==> src/rtl/chunked_add_sub_if.sv <==
// Request/result bundle for chunked_add_sub: start/ready capture handshake
// and valid/ack result handshake.
interface chunked_add_sub_if #(parameter int WIDTH = 16);
  logic             start;
  logic             sub;
  logic             cin;
  logic [WIDTH-1:0] a;
  logic [WIDTH-1:0] b;
  logic             ready;
  logic             valid;
  logic             ack;
  logic [WIDTH-1:0] sum;
  logic             cout;
  logic             ovf;

  modport master (output start, sub, cin, a, b, ack,
                  input  ready, valid, sum, cout, ovf);
  modport slave  (input  start, sub, cin, a, b, ack,
                  output ready, valid, sum, cout, ovf);
endinterface

==> src/rtl/chunked_add_sub.sv <==
// Multi-cycle add/sub: CHUNK bits per clock through one adder slice with a
// registered carry. Define CHUNKED_ADD_SUB_SAT_EN for signed saturation.
module chunked_add_sub #(
  parameter int WIDTH = 16,
  parameter int CHUNK = 4
) (
  input  logic            clk,
  input  logic            rst_n,
  chunked_add_sub_if.slave bus
);
  localparam int N  = WIDTH / CHUNK;
  localparam int CW = (N > 1) ? $clog2(N) : 1;

  typedef enum logic [1:0] {IDLE, RUN, DONE} state_e;

  state_e           state_q, state_d;
  logic [WIDTH-1:0] a_q, a_d, b_q, b_d, sum_q, sum_d;
  logic             sub_q, sub_d, carry_q, carry_d;
  logic             cout_q, cout_d, ovf_q, ovf_d;
  logic [CW-1:0]    cnt_q, cnt_d;

  logic [CHUNK-1:0] a_ch, b_ch, s_ch;
  logic             c_out, c_msb_in, ovf_now;
  int               base;

  // One CHUNK-bit slice; carry into the slice MSB is recovered from the
  // MSB sum bit, which keeps CHUNK=1 working without a special case.
  always_comb begin
    base     = int'(cnt_q) * CHUNK;
    a_ch     = a_q[base +: CHUNK];
    b_ch     = b_q[base +: CHUNK];
    {c_out, s_ch} = {1'b0, a_ch} + {1'b0, b_ch} + {{CHUNK{1'b0}}, carry_q};
    c_msb_in = a_ch[CHUNK-1] ^ b_ch[CHUNK-1] ^ s_ch[CHUNK-1];
    ovf_now  = c_msb_in ^ c_out;
  end

  always_comb begin
    state_d = state_q;
    a_d     = a_q;
    b_d     = b_q;
    sub_d   = sub_q;
    carry_d = carry_q;
    cnt_d   = cnt_q;
    sum_d   = sum_q;
    cout_d  = cout_q;
    ovf_d   = ovf_q;
    case (state_q)
      IDLE: begin
        if (bus.start) begin
          state_d = RUN;
          a_d     = bus.a;
          b_d     = bus.sub ? ~bus.b : bus.b;
          sub_d   = bus.sub;
          carry_d = bus.sub ? ~bus.cin : bus.cin;
          cnt_d   = '0;
        end
      end
      RUN: begin
        sum_d[base +: CHUNK] = s_ch;
        carry_d = c_out;
        cnt_d   = cnt_q + 1'b1;
        if (cnt_q == CW'(N - 1)) begin
          state_d = DONE;
          cnt_d   = '0;
          // Subtract runs as a + ~b + ~cin, so a missing carry is a borrow.
          cout_d  = c_out ^ sub_q;
          ovf_d   = ovf_now;
`ifdef CHUNKED_ADD_SUB_SAT_EN
          if (ovf_now)
            sum_d = a_q[WIDTH-1] ? {1'b1, {(WIDTH-1){1'b0}}}
                                 : {1'b0, {(WIDTH-1){1'b1}}};
`endif
        end
      end
      DONE: begin
        if (bus.ack) state_d = IDLE;
      end
      default: state_d = IDLE;
    endcase
  end

  always_ff @(posedge clk or negedge rst_n) begin
    if (!rst_n) begin
      state_q <= IDLE;
      a_q     <= '0;
      b_q     <= '0;
      sub_q   <= 1'b0;
      carry_q <= 1'b0;
      cnt_q   <= '0;
      sum_q   <= '0;
      cout_q  <= 1'b0;
      ovf_q   <= 1'b0;
    end else begin
      state_q <= state_d;
      a_q     <= a_d;
      b_q     <= b_d;
      sub_q   <= sub_d;
      carry_q <= carry_d;
      cnt_q   <= cnt_d;
      sum_q   <= sum_d;
      cout_q  <= cout_d;
      ovf_q   <= ovf_d;
    end
  end

  assign bus.ready = (state_q == IDLE);
  assign bus.valid = (state_q == DONE);
  assign bus.sum   = sum_q;
  assign bus.cout  = cout_q;
  assign bus.ovf   = ovf_q;
endmodule

==> src/flat_wrapper.sv <==
// flat-port wrapper written by rule: the top's interface ports become plain ports
module chunked_add_sub_flat 
#(
  parameter int WIDTH = 16,
  parameter int CHUNK = 4
)
  (clk, rst_n, bus_start, bus_sub, bus_cin, bus_a, bus_b, bus_ack, bus_ready, bus_valid, bus_sum, bus_cout, bus_ovf);
  chunked_add_sub_if #(.WIDTH(WIDTH)) bus_i ();
  input  logic clk;
  input  logic rst_n;
  input wire logic [$bits(bus_i.start)-1:0] bus_start;
  input wire logic [$bits(bus_i.sub)-1:0] bus_sub;
  input wire logic [$bits(bus_i.cin)-1:0] bus_cin;
  input wire logic [$bits(bus_i.a)-1:0] bus_a;
  input wire logic [$bits(bus_i.b)-1:0] bus_b;
  input wire logic [$bits(bus_i.ack)-1:0] bus_ack;
  output wire logic [$bits(bus_i.ready)-1:0] bus_ready;
  output wire logic [$bits(bus_i.valid)-1:0] bus_valid;
  output wire logic [$bits(bus_i.sum)-1:0] bus_sum;
  output wire logic [$bits(bus_i.cout)-1:0] bus_cout;
  output wire logic [$bits(bus_i.ovf)-1:0] bus_ovf;
  assign bus_i.start = bus_start;
  assign bus_i.sub = bus_sub;
  assign bus_i.cin = bus_cin;
  assign bus_i.a = bus_a;
  assign bus_i.b = bus_b;
  assign bus_i.ack = bus_ack;
  assign bus_ready = bus_i.ready;
  assign bus_valid = bus_i.valid;
  assign bus_sum = bus_i.sum;
  assign bus_cout = bus_i.cout;
  assign bus_ovf = bus_i.ovf;
  chunked_add_sub #(.WIDTH(WIDTH), .CHUNK(CHUNK)) u_core (.clk(clk), .rst_n(rst_n), .bus(bus_i));
endmodule
==> config.mk <==
export PLATFORM = ihp-sg13g2
export DESIGN_NAME = chunked_add_sub_flat
export DESIGN_NICKNAME = d
export VERILOG_FILES = /design/src/rtl/chunked_add_sub_if.sv /design/src/rtl/chunked_add_sub.sv /design/src/flat_wrapper.sv
export SDC_FILE = /design/constraint.sdc
export NUM_CORES = 1
export LEC_CHECK = 0
export ABC_AREA = 1
export BUFFER_PORTS_ARGS = -buffer_cell sg13g2_buf_2
export CORE_MARGIN = 25
export CORE_UTILIZATION = 40
export CTS_BUF_LIST = sg13g2_buf_8 sg13g2_buf_16
export DETAILED_ROUTE_END_ITERATION = 16
export PLACE_DENSITY_LB_ADDON = 0.15
export SLEW_MARGIN = 10
export SYNTH_ARGS = -nofsm -noshare
export SYNTH_HDL_FRONTEND = slang
export SYNTH_SLANG_ARGS = --single-unit
==> constraint.sdc <==
create_clock -name clk -period 2.9 [get_ports clk]
set_clock_uncertainty 0.05 [all_clocks]
set_input_delay 0.725 -clock clk [delete_from_list [all_inputs] [get_ports clk]]
set_output_delay 0.725 -clock clk [all_outputs]
set_load 0.02 [all_outputs]
# Yosys cells after proc, flatten, opt, wreduce, memory -nomap -nowiden
# Cells that the tools add are included.
[op_classes]
n_lt_le_gt_ge = 0
bitwise = 6
shift = 4
n_mux = 12
reduce_logical = 6
n_mul = 0
addsub = 4
n_eq_ne = 6
div = 0
[ops]
columns = ["cell", "n"]
rows = [
  ["$neg A4 Y33", 1],
  ["$shift A4 B33 Y16 const A", 1],
  ["$shiftx A4 B33 Y16", 1],
  ["$shiftx A16 B5 Y4", 2],
  ["$bwmux W16", 1],
  ["$mux W16", 1],
  ["$not A16 Y16", 1],
  ["$mux W2", 5],
  ["$pmux W2 S3", 1],
  ["$reduce_and A2 Y1", 3],
  ["$add A4 B4 Y5", 1],
  ["$add A5 B1 Y5", 1],
  ["$eq A2 B2 Y1 const B", 2],
  ["$ne A2 B2 Y1 const B", 2],
  ["$pmux W2 S2", 1],
  ["$xor A1 B1 Y1", 4],
  ["$reduce_and A3 Y1", 1],
  ["$add A2 B1 Y2 const B", 1],
  ["$eq A2 B1 Y1 const B", 1],
  ["$logic_not A2 Y1", 1],
  ["$mux W1", 2],
  ["$ne A2 B1 Y1 const B", 1],
  ["$pmux W1 S2", 1],
  ["$reduce_bool A2 Y1", 1],
  ["$not A1 Y1", 1],
]
[totals]
mem_count = 0
latchBits = 0
romBits = 0
ram_bits = 0
regBits = 56

# Longest topological paths before layout
# Gate-level depths: netlist of the first run.
[depth]
word_depth = 5
mapped_depth = 18
mapped_depth_nobuf = 17

# Worst setup path before layout of the first run
# OpenSTA, ideal clock, no wires.
[synth_timing]
path_kind = "input port to flip-flop"
start = "input bus_sub"
end = "register u_core.b_q[0]"
setup_time_ns = 0.126
path_slack_ns = 1.358
arrival_ns = 1.365
path_stages = 4
path_buffers = 2
cell_sequence = "buf_1 > buf_1 > xnor2_1 > o21ai_1"
[synth_between]
elab_chain_cells = 1
[synth_lines]
columns = ["item", "line_no", "source"]
rows = [
  ["start, declared", "flat_wrapper.sv:12", "input wire logic [$bits(bus_i.sub)-1:0] bus_sub;"],
  ["$mux W16", "chunked_add_sub.sv:52", "b_d = bus.sub ? ~bus.b : bus.b;"],
  ["end signal, assigned", "chunked_add_sub.sv:86", "b_q <= '0;"],
  ["end signal, assigned", "chunked_add_sub.sv:96", "b_q <= b_d;"],
  ["end, declared", "chunked_add_sub.sv:17", "logic [WIDTH-1:0] a_q, a_d, b_q, b_d, sum_q, sum_d;"],
]
# No other way between the ends.
# A chain may end at the register's enable or synchronous reset.

# Final worst setup path of the first run
[layout_timing]
start = "register u_core.cnt_q[0]"
end = "register u_core.sum_q[3] (netlist: u_core.bus.sum[3])"
[layout_between]
elab_chain_cells = 5
elab_cells_between_ends = 8
cone_classes = "add/sub (3); shift (4); mux (1)"
[layout_lines]
columns = ["item", "line_no", "source"]
rows = [
  ["start, declared", "chunked_add_sub.sv:20", "logic [CW-1:0] cnt_q, cnt_d;"],
  ["start signal, assigned", "chunked_add_sub.sv:99", "cnt_q <= cnt_d;"],
  ["$shiftx A16 B5 Y4, on equally long branches", "chunked_add_sub.sv:30, chunked_add_sub.sv:31", ""],
  ["$add A4 B4 Y5", "chunked_add_sub.sv:32", "{c_out, s_ch} = {1'b0, a_ch} + {1'b0, b_ch} + {{CHUNK{1'b0}}, carry_q};"],
  ["$add A5 B1 Y5", "chunked_add_sub.sv:32", ""],
  ["$shiftx A4 B33 Y16", "chunked_add_sub.sv:59", "sum_d[base +: CHUNK] = s_ch;"],
  ["$bwmux W16 (*)", "chunked_add_sub.sv:59", ""],
  ["end signal, assigned", "chunked_add_sub.sv:100", "sum_q <= sum_d;"],
  ["end, declared", "chunked_add_sub.sv:17", ""],
]
# Mark *: on every way between the ends. The rest lies on a longest branch, timed or not.

==> results of run 1 <==
## area by class of cell
class / instances / share of cell area [%]
Clock buffer: 9 / 3.68
Multi-Input combinational cell: 199 / 35.5
Timing Repair Buffer: 79 / 11.7
Inverter: 15 / 1.54
Sequential cell: 56 / 47.6
## registers in the layout, summed over array words and instances (netlist names)
name	count
u_core.state_q	2
u_core.a_q	16
u_core.carry_q	1
u_core.sub_q	1
u_core.bus.sum	16
u_core.bus.cout	1
u_core.cnt_q	2
u_core.bus.ovf	1
u_core.b_q	16
## through the flow
step	util [%]	power, mW	setup slack [ns]
2_1_floorplan	-	2.63	1.36
3_3_place_gp	45.7	2.98	1.20
3_5_place_dp	45.7	2.99	1.14
4_1_cts	47.5	3.40	1.21
5_1_grt	47.5	3.59	1.07
6_report	47.5	3.37	1.22
## cells in the mapped netlist, drive strengths merged, types with 4 or more instances
library cell | n | share of area (%)
mux2 | 22 | 8.0
inv | 15 | 1.8
nand2 | 66 | 11
nor2b | 8 | 1.6
o21ai | 22 | 4.0
dfrbpq | 56 | 55
xnor2 | 17 | 5.0
a21oi | 12 | 2.3
buf | 10 | 2.1
xor2 | 4 | 1.2
nand3 | 11 | 2.0
nor2 | 24 | 3.8
a22oi | 9 | 2.0
## worst register-to-register path: stages, from the launching register on
cell and delay (ns):
dfrbpq_1 0.26, buf_1 0.18, nand2_2 0.12, inv_2 0.10, nand2_1 0.06, nand2_1 0.05, nor2_2 0.04, nand2_2 0.03
nand2_2 0.06, nor2b_2 0.09, nor2b_2 0.08, nand2_2 0.07, nand2_2 0.04, xor2_1 0.21, mux2_1 0.15
## placed cells by master, fill, tap and decap left out
master	Yosys	routed
nand3_1	11	11
xnor2_1	17	17
inv_1	13	13
nand2b_1	1	1
nor2_2	4	4
inv_2	1	1
or2_1	2	2
a21oi_2	1	1
buf_1	8	22
o21ai_1	22	22
nand2_1	53	53
dfrbpq_1	56	56
nor3_1	1	1
a22oi_1	9	9
xor2_1	4	4
nor2b_2	2	2
nor2_1	20	20
mux2_1	22	22
a21oi_1	11	11
nand2_2	13	13
buf_8	2	9
nor2b_1	6	6
inv_4	1	1
buf_2	0	57
## per-layer routing
| layer | up-vias | wire length [microns] | global-route usage (%) |
|---|---|---|---|
| Metal4 | 0 | 44 | 0 |
| Metal3 | 8 | 4750 | 9.24 |
| Metal2 | 899 | 4380 | 10.9 |
| Metal5 | - | 0 | 0 |
| Metal1 | 1123 | - | - |
## power by group through the flow
stage          registers [mW]  logic [mW]  clock network [mW]
4_1_cts                  1.72        1.27               0.412
2_1_floorplan            1.75       0.881                   0
3_3_place_gp             1.73        1.25                   0
3_5_place_dp             1.73        1.27                   0
5_1_grt                  1.75        1.40               0.440
6_report                 1.71        1.25               0.401
## cell families after synthesis
group / share of synthesized area [%]
AO/OA/AOI/OAI: 8.26
XOR/XNOR: 6.12
buffers and inverters: 3.90
flip-flops: 55.0
multiplexers: 8.01
AND/OR/NAND/NOR: 18.7
## worst max path at each step
stage / start / endpoint / slack [ns] / cells past startpoint
finish: u_core.cnt_q[0] / u_core.bus.sum[3] / 1.22 / 14
global route: u_core.cnt_q[0] / u_core.bus.sum[3] / 1.07 / 14
CTS: u_core.cnt_q[0] / u_core.bus.sum[3] / 1.21 / 14
detailed placement: bus_start / u_core.b_q[13] / 1.14 / 7
global placement: bus_start / u_core.b_q[13] / 1.20 / 7
floorplan: bus_sub / u_core.b_q[0] / 1.36 / 4
==> flow_metrics.tcl, run 1 <==
set metrics [dict create \
    worst-endpoint-required_ns 2.91 \
    routed_wirelength_mm 9.17 \
    ctsResizeCount 0 \
    powerDensity_nw_per_um2 584 \
    antenna_found_initial 0 \
    initial_utilization_pct 41.0 \
    setup_tns_ns 0 \
    p_int_mw 2.33 \
    p_leak_nw 426 \
    drv_cap 0 \
    path_max_fanout 8 \
    fill_cells 744 \
    fin_nets 398 \
    n_antenna_cell 0 \
    holdBufCountCts 0 \
    clock-sinks 56 \
    final_area_sq_um 5770 \
    whs_ns 0.237 \
    ys_ff_latch 56 \
    critPathMostFrequentCell "nand2_2" \
    arrival_ns 1.69 \
    clk_pin_slew_ns 0.03 \
    vias 2030 \
    drv_fanout 0 \
    seq_area_sq_um 2740 \
    area_growth_pct 15.7 \
    ir_drop_mv 8.66 \
    power_frac_comb_pct 37.2 \
    die_w_microns 162 \
    critPathBufInv 2 \
    p_clk_share_pct 11.9 \
    seq_power_share_pct 50.9 \
    hold_start "u_core.bus.sum[0]" \
    cts_tree "done" \
    vias_per_cell 5.67 \
    outcome "finished, final reports clean" \
    tap_cells 0 \
    period_minus_slack_ns 1.68 \
    die_area_sq_um 26100 \
    avgSynthCellArea_sq_um 17.8 \
    synth_flop_cell "dfrbpq_1" \
    dp_cells 349 \
    place_congestion 0.517 \
    numCtsBuffers 9 \
    postCtsSetupRepairBufs 0 \
    gr-usage-all-layers_pct 5.01 \
    path_cells "buf_1, nand2_2, inv_2, nand2_1, nand2_1, nor2_2, nand2_2, nand2_2, nor2b_2, nor2b_2, nand2_2, nand2_2, xor2_1, mux2_1" \
    numPortBuffers 57 \
    worstSetupPathType "reg2reg" \
    worst_hold_path.num_cells 2 \
    drt_pre_antenna_iters 4 \
    reg2reg_to "u_core.bus.sum[3]" \
    rsz0062_at_grt "no" \
    drive_above_1_share_pct 24.6 \
    dpl_cell_area_sq_um 5560 \
    fmax_mhz 595 \
    r2r_setup_slack_ns 1.22 \
    critical-path-top-delay-family "simple AND/OR/NAND/NOR gates" \
    ys_types 23 \
    synthCells 280 \
    grt_remaining_overflow 0 \
    grt_pass1_wl_mm 14.6 \
    dp_hpwl_mm 7.39 \
    worstMarginPinSlew_ns 0.362 \
    finalCritPeriodShare_pct 58.0 \
    rows 29 \
    h-tree-depth 3 \
    slew-limit-headroom_pct 85.6 \
    syn_nets 318 \
    grt_pass1_vias 2307 \
    drc 0 \
    syn_area_sq_um 4980 \
    worstHoldEndpoint "u_core.bus.sum[0]" \
    io_pins 58 \
    critPathMaxStageDelay_ns 0.26 \
    stdcell_count 358 \
    p_switching_mw 1.03 \
    drv_slew 0 \
    core_sq_um 12200 \
    ant_nets 0 \
    swShare_pct 30.6 \
    clockBufferDepth 2 \
    start_kind "register" \
    min_path_type "reg2reg" \
    insertion_delay_ns 0.17 \
    crit_slowest_cell "dfrbpq_1" \
    ys.warnings.count 1 \
    final_hold_viol_count 0 \
    r2r_start "u_core.cnt_q[0]" \
    first_iter_violations 90 \
    grt_max_degree 9 \
    ff2ff_path_depth 14 \
    seq_area_frac_synth_pct 55.0 \
    post_drt_wl_per_cell_microns 25.6 \
    worst_setup_path_end_kind "register" \
    multi_input_area_sq_um 2050 \
    cts_root_buffer "buf_8" \
    setup_violations 0 \
    fp.dieH_microns 162 \
]
Power figures use the tool's default switching activity.
==> run 2, diff against run 1 <==
Settings changed: ABC_AREA 1 to 0.
Clock period 2.9 ns to 1.4 ns, I/O delays scaled along.
==> run 2 against run 1 <==
Register-to-register slack got worse by 1.2 ns. Via count decreased by 7.5%. Cell count down 10%. The run now ends with negative setup slack unresolved.
==> flow_metrics.tcl, run 2 <==
set metrics [dict create \
    post_drt_wl_per_cell_microns 26.6 \
    place_congestion 0.500 \
    finalCritPeriodShare_pct 101 \
    drt_pre_antenna_iters 4 \
    rows 29 \
    avgSynthCellArea_sq_um 22.3 \
    dp_hpwl_mm 6.93 \
    worstSetupPathType "reg2reg" \
    numCtsBuffers 9 \
    cts_tree "done" \
    start_kind "register" \
    synth_commonest_cells "dfrbpq_1, mux2_1, xnor2_1, o21ai_1, nand2_1" \
    most-common-layout-cells "buf_2, dfrbpq_1, mux2_1, buf_1, xnor2_1" \
    fmax_mhz 707 \
    crit_slowest_cell "mux4_1" \
    final_hold_viol_count 0 \
    grt_pass1_vias 2098 \
    final_area_sq_um 5920 \
    ant_nets 0 \
    cts_root_buffer "buf_8" \
    gr-usage-all-layers_pct 4.66 \
    grt_max_degree 9 \
    clk_pin_slew_ns 0.03 \
    ys_top_cells_by_area "dfrbpq_1, mux2_1, xnor2_1" \
    violations "negative setup slack" \
    setup_tns_ns -0.0664 \
    fp.dieH_microns 161 \
    worst-endpoint-required_ns 1.40 \
    yosys.area.top_type_share_pct 55.3 \
    synth_most_common_cell "dfrbpq_1" \
    r2r_setup_slack_ns -0.01 \
    routed_wirelength_mm 8.54 \
    post-route-util_pct 48.7 \
    worst_slack_ns -0.0147 \
    rsz0062_at_grt "yes" \
    worstMarginPinSlew_ns 0.229 \
    synth_flop_cell "dfrbpq_1" \
    final_common_cell "buf_2" \
    h-tree-depth 3 \
    insertion_delay_ns 0.17 \
    outcome "complete, but fails checks" \
    n_antenna_cell 0 \
    numPortBuffers 57 \
    io_pins 58 \
    critPathMaxStageDelay_ns 0.26 \
    seq_area_frac_synth_pct 55.3 \
    dpl_cell_area_sq_um 5620 \
    path_cells "buf_8, mux4_1, nor2_1, or3_1, nor2b_2, a21oi_2, xnor2_1, mux2_1" \
    fin_nets 361 \
    ys_ff_latch 56 \
    syn_area_sq_um 4960 \
    core_sq_um 12200 \
    holdBufCountCts 0 \
    area_growth_pct 19.3 \
    drive_above_1_share_pct 25.9 \
    worst_setup_path_end_kind "register" \
    slew-limit-headroom_pct 90.9 \
    die_w_microns 161 \
    first_iter_violations 87 \
    vias 1877 \
    drv_slew 0 \
    drv_fanout 0 \
    antenna_found_initial 0 \
    drv_cap 0 \
    yosysTopAreaCell "dfrbpq_1" \
    path_max_fanout 6 \
    grt_pass1_wl_mm 13.7 \
    grt_remaining_overflow 0 \
    ys.warnings.count 1 \
    clockBufferDepth 2 \
    synthCells 223 \
    tap_cells 0 \
    die_area_sq_um 26100 \
    setup_violations 8 \
    clock-sinks 56 \
    period_minus_slack_ns 1.41 \
    ys_types 27 \
    syn_nets 261 \
    arrival_ns 1.42 \
    initial_utilization_pct 40.8 \
    drc 0 \
    vias_per_cell 5.85 \
    min_path_type "reg2reg" \
]
-- run 2: worst max-delay path: cells and delay by family (launching register included) --
family	cells	cell delay, ns
muxes	2	0.40
and+or+nand+nor	3	0.30
AOI/OAI and AO/OA	1	0.09
DFF	1	0.19
buffers and inverters	1	0.09
xor gates and xnor gates	1	0.17
-- run 2: path summary, 6_finish.rpt --
| path | start | end | cells after the start |
|---|---|---|---|
| min in group asynchronous | rst_n | u_core.b_q[12] | 2 |
| hold / removal | u_core.b_q[11] | u_core.b_q[11] | 2 |
| setup reg to reg | u_core.cnt_q[0] | u_core.bus.sum[15] | 8 |
| hold reg to reg | u_core.b_q[11] | u_core.b_q[11] | 2 |
| max in group asynchronous | rst_n | u_core.b_q[15] | 3 |
| setup / recovery | u_core.cnt_q[0] | u_core.bus.sum[15] | 8 |
-- run 2: per-stage QoR --
| stage | setup slack, ns | hold slack, ns | cells |
|---|---|---|---|
| after floorplan | 0.0305 | 0.212 | 223 |
| after global placement | -0.00470 | 0.225 | 303 |
| after detailed placement | -0.0733 | 0.227 | 303 |
| after CTS | -0.0149 | 0.235 | 317 |
| after global routing | -0.125 | 0.247 | 321 |
| final | -0.0147 | 0.231 | 321 |
-- run 2: kinds of logic (layout without fill, tap and decap cells) --
logic type / Yosys count / after routing / share of synthesized area [%]
DFF: 56 / 56 / 55.3
and+or+nand+nor: 53 / 53 / 8.74
muxes: 43 / 43 / 18.9
AOI/OAI and AO/OA: 29 / 29 / 5.63
xor gates and xnor gates: 26 / 26 / 7.60
buffers and inverters: 16 / 114 / 3.84
-- run 2: area by class of cell --
class / count / area [sq um]
multi-input combinational: 151 / 2030
fill: 718 / 6230
sequential: 56 / 2750
timing repair buffer: 103 / 920
inverter: 2 / 10.9
clock buffer: 9 / 212
-- run 2: metal layers --
| metal | up-vias | global-route usage (%) | part of all wire, % | wire length (microns) |
|---|---|---|---|---|
| Metal3 | 14 | 7.44 | 45 | 3860 |
| Metal5 | - | 0 | 0.082 | 7 |
| Metal4 | 2 | 0 | 0.25 | 21 |
| Metal2 | 833 | 11.7 | 54 | 4650 |
| Metal1 | 1028 | - | - | - |
-- run 2: timing repair --
item,4_1_cts,5_1_grt
setup endpoints to repair,10,15
gates resized for setup,5,1
pin swaps,7,2
setup buffers,5,4
Power of run 2 is left out: the tool's default activity adds up to more than one toggle a clock period on the data nets, which glitch-free logic cannot reach.
==> run 3, diff against run 2 <==
Settings changed: PLACE_DENSITY_LB_ADDON 0.15 to 0.08.
==> run 3 against run 2 <==
The run still ends with negative setup slack unresolved. Sequential share of layout area down 0.17 points. Design area is 0.31% higher. Register-to-register slack hardly changed. Worst hold slack worse by 0.0012 ns. Highest routed layer is now Metal4. Maximum frequency rose by 0.17%. Critical endpoint is now u_core.bus.cout. Routed wire length increased by 4.0%. First-iteration DRC count down 18%. Cell count unchanged. Count of clock-buffer cells in the layout stayed put. Die area unchanged.
==> flow_metrics.tcl, run 3 (synthesis gave the netlist of run 2 again) <==
set metrics [dict create \
    outcome "complete, but fails checks" \
    violations "negative setup slack" \
    worst_setup_path_end_kind "register" \
    clockBufferDepth 2 \
    n_antenna_cell 0 \
    drv_cap 0 \
    tap_cells 0 \
    fmax_mhz 708 \
    first_iter_violations 71 \
    slew-limit-headroom_pct 90.1 \
    drc 0 \
    worstSetupPathType "reg2reg" \
    seq_area_sq_um 2750 \
    core_sq_um 12200 \
    worst_slack_ns -0.0123 \
    start_kind "register" \
    clk_pin_slew_ns 0.03 \
    area_growth_pct 19.7 \
    gr-usage-all-layers_pct 4.88 \
    antenna_found_initial 0 \
    finalCritPeriodShare_pct 101 \
    ant_nets 0 \
    grt_max_degree 9 \
    drt_pre_antenna_iters 4 \
    path_max_fanout 5 \
    wl_metal2_mm 4.90 \
    arrival_ns 1.42 \
    grt_pass1_vias 2058 \
    post-route-util_pct 48.9 \
    place_congestion 0.500 \
    vias_per_cell 5.77 \
    numCtsBuffers 9 \
    worstMarginPinSlew_ns 0.248 \
    most-common-layout-cells "buf_2, dfrbpq_1, mux2_1" \
    drv_slew 0 \
    io_pins 58 \
    fp.dieH_microns 161 \
    drv_fanout 0 \
    clock-sinks 56 \
    vias 1851 \
    rsz0062_at_grt "yes" \
    rows 29 \
    routed_wirelength_mm 8.88 \
    insertion_delay_ns 0.18 \
    setup_violations 1 \
    final_common_cell "buf_2" \
    die_w_microns 161 \
    cts_root_buffer "buf_8" \
    grt_remaining_overflow 0 \
    dpl_cell_area_sq_um 5650 \
    period_minus_slack_ns 1.41 \
    numPortBuffers 57 \
    dp_hpwl_mm 7.17 \
    worst-endpoint-required_ns 1.40 \
    drive_above_1_share_pct 26.5 \
    cts_tree "done" \
    final_hold_viol_count 0 \
    grt_pass1_wl_mm 13.9 \
    die_area_sq_um 26100 \
    h-tree-depth 3 \
    final_area_sq_um 5940 \
    holdBufCountCts 0 \
    fin_nets 361 \
    min_path_type "reg2reg" \
    metal4_length_microns 7 \
    fill_cells 713 \
    multi_input_area_sq_um 2040 \
    wl_metal3_mm 3.98 \
    post_drt_wl_per_cell_microns 27.7 \
    initial_utilization_pct 40.8 \
]
[run 3: cell count changes in the layout (fill, tap and decap cells not counted)]
cell      before  now
a21oi_2        2    3
a21oi_1        3    2
dfrbpq_1      54   55
dfrbpq_2       2    1
buf_4          1    3
buf_1         35   33
[run 3: worst max-delay path: stages, from the launching register on]
cell and delay [ns]:
dfrbpq_2 0.19, buf_8 0.08, mux4_1 0.24, a21oi_2 0.08, or3_1 0.16, buf_1 0.08
o21ai_1 0.04, nand3_1 0.10, buf_4 0.10, xor2_1 0.09, a21oi_1 0.07
[run 3: layout make-up]
class	count	share of cell area, %
timing repair buffer	103	15.7
sequential	56	46.2
clock buffer	9	3.57
multi-input combinational	151	34.3
inverter	2	0.183
[run 3: through the flow]
step           std cells  hold WS [ns]  setup TNS [ns]  setup slack [ns]
2_1_floorplan        223         0.212               0            0.0305
3_3_place_gp         305         0.222         -0.0294          -0.00666
3_5_place_dp         305         0.227          -0.291           -0.0370
4_1_cts              318         0.236          -0.153           -0.0450
5_1_grt              321         0.247           -1.11            -0.124
6_report             321         0.230         -0.0123           -0.0123
[run 3: repair_timing]
action                     in CTS  in global routing
pin swaps                       4                  2
gates resized for setup         2                  2
setup buffers                   4                  4
setup endpoints to repair      10                 15
[run 3: per-layer routing]
layer | global-route usage [%] | share of wire, %
Metal2 | 12.4 | 55
Metal5 | 0 | 0
Metal4 | 0 | 0.079
Metal3 | 7.69 | 45
[run 3: worst paths after layout]
kind                                      start         endpoint  slack, ns  depth (start not counted)
worst min-delay path              u_core.b_q[4]    u_core.b_q[4]       0.23                          2
worst max-delay path            u_core.cnt_q[0]  u_core.bus.cout      -0.01                         10
worst min register to register    u_core.b_q[4]    u_core.b_q[4]       0.23                          2
max in group asynchronous                 rst_n    u_core.b_q[8]       0.55                          3
worst max register to register  u_core.cnt_q[0]  u_core.bus.cout      -0.01                         10
min in group asynchronous                 rst_n    u_core.a_q[1]       0.36                          1
Power of run 3 is left out for the same reason.
